**config.mk**
```make
export PLATFORM = ihp-sg13g2
export DESIGN_NAME = regfile16_wide
export DESIGN_NICKNAME = d
export VERILOG_FILES = /design/src/rtl/regfile16_wide.sv
export SDC_FILE = /design/constraint.sdc
export NUM_CORES = 2
export LEC_CHECK = 0
export BUFFER_PORTS_ARGS = -buffer_cell sg13g2_buf_4
export CORE_MARGIN = 17
export CORE_UTILIZATION = 60
export DETAILED_ROUTE_END_ITERATION = 7
export GPL_ROUTABILITY_DRIVEN = 0
export HOLD_SLACK_MARGIN = 0.03
export PLACE_DENSITY = 0.83
export SYNTH_ARGS = -nofsm -noshare
export SYNTH_HDL_FRONTEND = slang
export SYNTH_SLANG_ARGS = --single-unit
```
**constraint.sdc**
```tcl
create_clock -name clk -period 2.5 [get_ports clk]
set_input_delay 0.5 -clock clk [delete_from_list [all_inputs] [get_ports clk]]
set_output_delay 0.5 -clock clk [all_outputs]
set_load 0.02 [all_outputs]
```
**src/rtl/regfile16_wide.sv**
```systemverilog
// 16-entry register file: one synchronous write port, two combinational read ports,
// optional hardwired-zero entry 15 and optional same-cycle write-to-read bypass.
module regfile16_wide #(
  parameter int unsigned WIDTH    = 64,
  parameter bit          ZERO_REG = 1'b1,
  parameter bit          BYPASS   = 1'b1
) (
  input  logic             clk,
  input  logic             reset_n,
  input  logic             wr_en,
  input  logic [3:0]       wr_addr,
  input  logic [WIDTH-1:0] wr_data,
  input  logic [3:0]       rd_addr_a,
  input  logic [3:0]       rd_addr_b,
  output logic [WIDTH-1:0] rd_data_a,
  output logic [WIDTH-1:0] rd_data_b
);

  localparam int unsigned NUM_REGS = 16;
  localparam logic [3:0]  ZERO_IDX = 4'hF;

  logic [WIDTH-1:0]    regs_q [NUM_REGS];
  logic [WIDTH-1:0]    regs_d [NUM_REGS];
  logic [NUM_REGS-1:0] wr_sel_c;
  logic                bypass_en_c;

  // One-hot write decoder; the hardwired-zero entry never gets an enable.
  always_comb begin
    wr_sel_c = '0;
    if (wr_en) wr_sel_c = NUM_REGS'(1) << wr_addr;
    if (ZERO_REG) wr_sel_c[ZERO_IDX] = 1'b0;
  end

  for (genvar g = 0; g < NUM_REGS; g++) begin : g_next
    assign regs_d[g] = wr_sel_c[g] ? wr_data : regs_q[g];
  end

  always_ff @(posedge clk or negedge reset_n) begin
    if (!reset_n) regs_q <= '{default: '0};
    else          regs_q <= regs_d;
  end

  always_comb begin
    bypass_en_c = BYPASS && wr_en && reset_n && !(ZERO_REG && (wr_addr == ZERO_IDX));
  end

  // Read muxes: stored value, overridden by bypass, forced to zero last.
  always_comb begin
    rd_data_a = regs_q[rd_addr_a];
    if (bypass_en_c && (rd_addr_a == wr_addr)) rd_data_a = wr_data;
    if (!reset_n || (ZERO_REG && (rd_addr_a == ZERO_IDX))) rd_data_a = '0;
  end

  always_comb begin
    rd_data_b = regs_q[rd_addr_b];
    if (bypass_en_c && (rd_addr_b == wr_addr)) rd_data_b = wr_data;
    if (!reset_n || (ZERO_REG && (rd_addr_b == ZERO_IDX))) rd_data_b = '0;
  end

endmodule

```
==> run_results.csv <==
group,metric,value,unit
cells_and_area,n_fill_cell,6301,
sta,slew_viol_final,0,
die,ios,207,
die,fp-row-count,106,
critical_path,r2r-start,"regs_q[345]$_DFFE_PN0P_",
die,die_h,440.1,µm
clocking,cts_max_path_buffers,4,
sta,timing.fmax,0.4059,GHz
global_route,groute.usage.overall,15.15,%
pwr,p_per_area,443.8,mW/mm²
worst_hold_path,hold_path_class,"in -> reg",
critical_path,cp-start-kind,"input port",
job,cap_violations,0,
detailed_routing,metal2Wirelength,114.3,mm
pwr,irDropWorstVdd,14.75,mV
detailed_routing,postRouteAntennaNets,0,
global_route,grt_util_metal3,23.93,%
sta,whs,0.3051,ns
synth,yosys_warnings,1,
die,die_area,0.1937,mm²
clocking,cts_tree,"done",
critical_path,critPathTopFamily,"buffers and inverters",
synth,synth.distinct_cells,32,
critical_path,cp_slowest_cell,"a221oi_1",
synth,synth_top_area_share,47.52,%
sta,fin_ws,0.03654,ns
critical_path,slowest_delay,0.24,ns
die,n_tap_cell,0,
global_route,grt_pass1_wl,341.2,mm
detailed_routing,metal4_length,16.30,mm
critical_path,cp.arrival,1.96,ns
die,start_util,60.89,%
cells_and_area,area_growth,13.36,%
detailed_routing,drt_iter0_markers,3506,
global_route,grt.busiest_layer,"Metal2",
critical_path,cp_data_required_time,2.00,ns
cells_and_area,top_register,"regs_q",
sta,setup_violations,0,
detailed_routing,wl_per_cell,47.70,µm
clocking,cts_root_buf,"buf_16",
pwr,p_leak,4215,nW
synth,syn_area_per_cell,24.25,µm²
clocking,holdBufCountCts,0,
critical_path,crit_chain,"buf_4 > buf_8 > buf_2 > mux2_1 > a22oi_1 > a221oi_1 > a221oi_1 > buf_1 > o21ai_1 > buf_4",
placed_design,portBuffers,206,
placed_design,dp_slack,-0.07082,ns
cells_and_area,layout-drive-gt1-share,17.16,%
sta,clock_skew,0,ns
critical_path,cp-end-kind,"output pin",
clocking,postCtsSetupBuffers,0,
cells_and_area,reg_top3,"regs_q x960",
sta,hold_violations,0,
global_route,grt_pass1_vias,40360,
cells_and_area,diodes,0,
clocking,cts_sinks,960,
detailed_routing,vias,40330,
worst_hold_path,hold_start,"wr_data[1]",
die,core_area,0.1625,mm²
clocking,clock_latency,0.40,ns
critical_path,path_class,"in -> out",
critical_path,worstPathMaxFanout,8,
detailed_routing,route.detailed.vias_per_inst,8.201,
synth,synth_nets,4160,
placed_design,place_hpwl,169.6,mm
sta,slew_headroom,79.02,%
synth,netlist_instances,4081,
sta,rsz0062_at_grt,"true",
clocking,htree_num_levels,5,
cells_and_area,nNetsFinal,4990,
sta,drv_fanout,1,
global_route,grtUsagemetal4,1.419,%
status,status,"complete, but fails checks",
global_route,metal2_usage,36.59,%
synth,synth_seq_area_share,47.52,%
global_route,grt_start_max_net_pins,17,
synth,synth_seq_cells,960,
cells_and_area,final_cell_mix,"1,145 x mux2_1, 960 x dfrbpq_1, 622 x buf_1, 327 x mux4_1, 256 x buf_4",
detailed_routing,routed-wl-metal3,103.6,mm
detailed_routing,drc,0,
status,failed_checks,"fanout limit",
die,die-width,440.1,µm
synth,yosysTopAreaCell,"dfrbpq_1",
critical_path,crit_path_start,"rd_addr_b[0]",
detailed_routing,firstDrtPassIters,5,
sta,post-route-min-period,2.463,ns
sta,tightest_slew,0.5260,ns
clocking,clkTransAtPathRegs,0.02,ns
global_route,antenna_found_initial,0,
clocking,cts_buffers,169,
synth,synth_area_leaders,"dfrbpq_1 48%, mux2_1 21%, mux4_1 13%",
global_route,grt_overflow,0,
critical_path,path_buf_inv,5,
cells_and_area,mostFrequentLayoutCell,"mux2_1",
sta,period_share,98.54,%
cells_and_area,largest_reg_flops,960,
synth,syn_area,0.09896,mm²
detailed_routing,drt_wl_total,234.6,mm
## where the power goes
group / switching, W / internal (W)
Combinational: 0.00291 / 0.00430
Clock: 0.00498 / 0.0103
Sequential: 0.00198 / 0.0253
## cells by family after synthesis
kind of cell,synth area share [%]
AND/OR/NAND/NOR,6.049
XOR/XNOR,0.1173
buffers and inverters,6.984
AO/OA/AOI/OAI,5.744
flip-flops,47.52
multiplexers,33.58
## per-layer routing
metal | up-vias | share of wire (%)
Metal1 | 18200 | -
Metal2 | 19970 | 49
Metal3 | 2127 | 44
Metal4 | 31 | 6.9
Metal5 | - | 0.16
## timing repair
| item | CTS | global route |
|---|---|---|
| pin swaps | 1 | 12 |
| resized for setup | 3 | 27 |
| setup endpoints to repair | 8 | 40 |
## cell usage after synthesis (all sizes together)
cell type and n:
a22oi 65, nor2b 8, a21oi 71, a221oi 184
dfrbpq 960, nor3 192, nor2 150, nor4 1
or2 2, o21ai 182, inv 4, nand3b 2
xor2 4, nand2b 126, xnor2 4, nand4 4
nand3 2, mux2 1145, mux4 327, and2 7
a21o 1, nand2 131, buf 509
## per-stage QoR
stage	utilization, %	cells	total power [W]	instance area, µm²	setup TNS (ns)
4_1_cts	68.97	4917	0.04946	112100	0
3_5_place_dp	64.02	4740	0.03425	104000	-0.2542
5_1_grt	69.03	4917	0.05089	112200	-0.09398
3_3_place_gp	64.01	4738	0.03391	104000	0
6_report	69.03	4917	0.04978	112200	0
2_1_floorplan	-	4081	0.03186	98960	0
## path summary, 6_finish.rpt
kind	to	slack, ns	depth (start not counted)
setup / recovery	rd_data_b[37]	0.04	10
setup reg to reg	regs_q[345]$_DFFE_PN0P_	2.00	1
hold / removal	regs_q[897]$_DFFE_PN0P_	0.31	2
min in group asynchronous	regs_q[338]$_DFFE_PN0P_	0.53	2
hold reg to reg	regs_q[338]$_DFFE_PN0P_	0.33	1
max in group asynchronous	regs_q[553]$_DFFE_PN0P_	0.56	7
## area by class of cell
type,count,area [µm²],area share [%]
multi-input combinational,2608,45030,40.14
inverter,4,23.59,0.02103
sequential,960,47030,41.92
timing repair buffer,1168,12070,10.76
clock buffer,177,8029,7.157
Power figures use the tool's default switching activity.
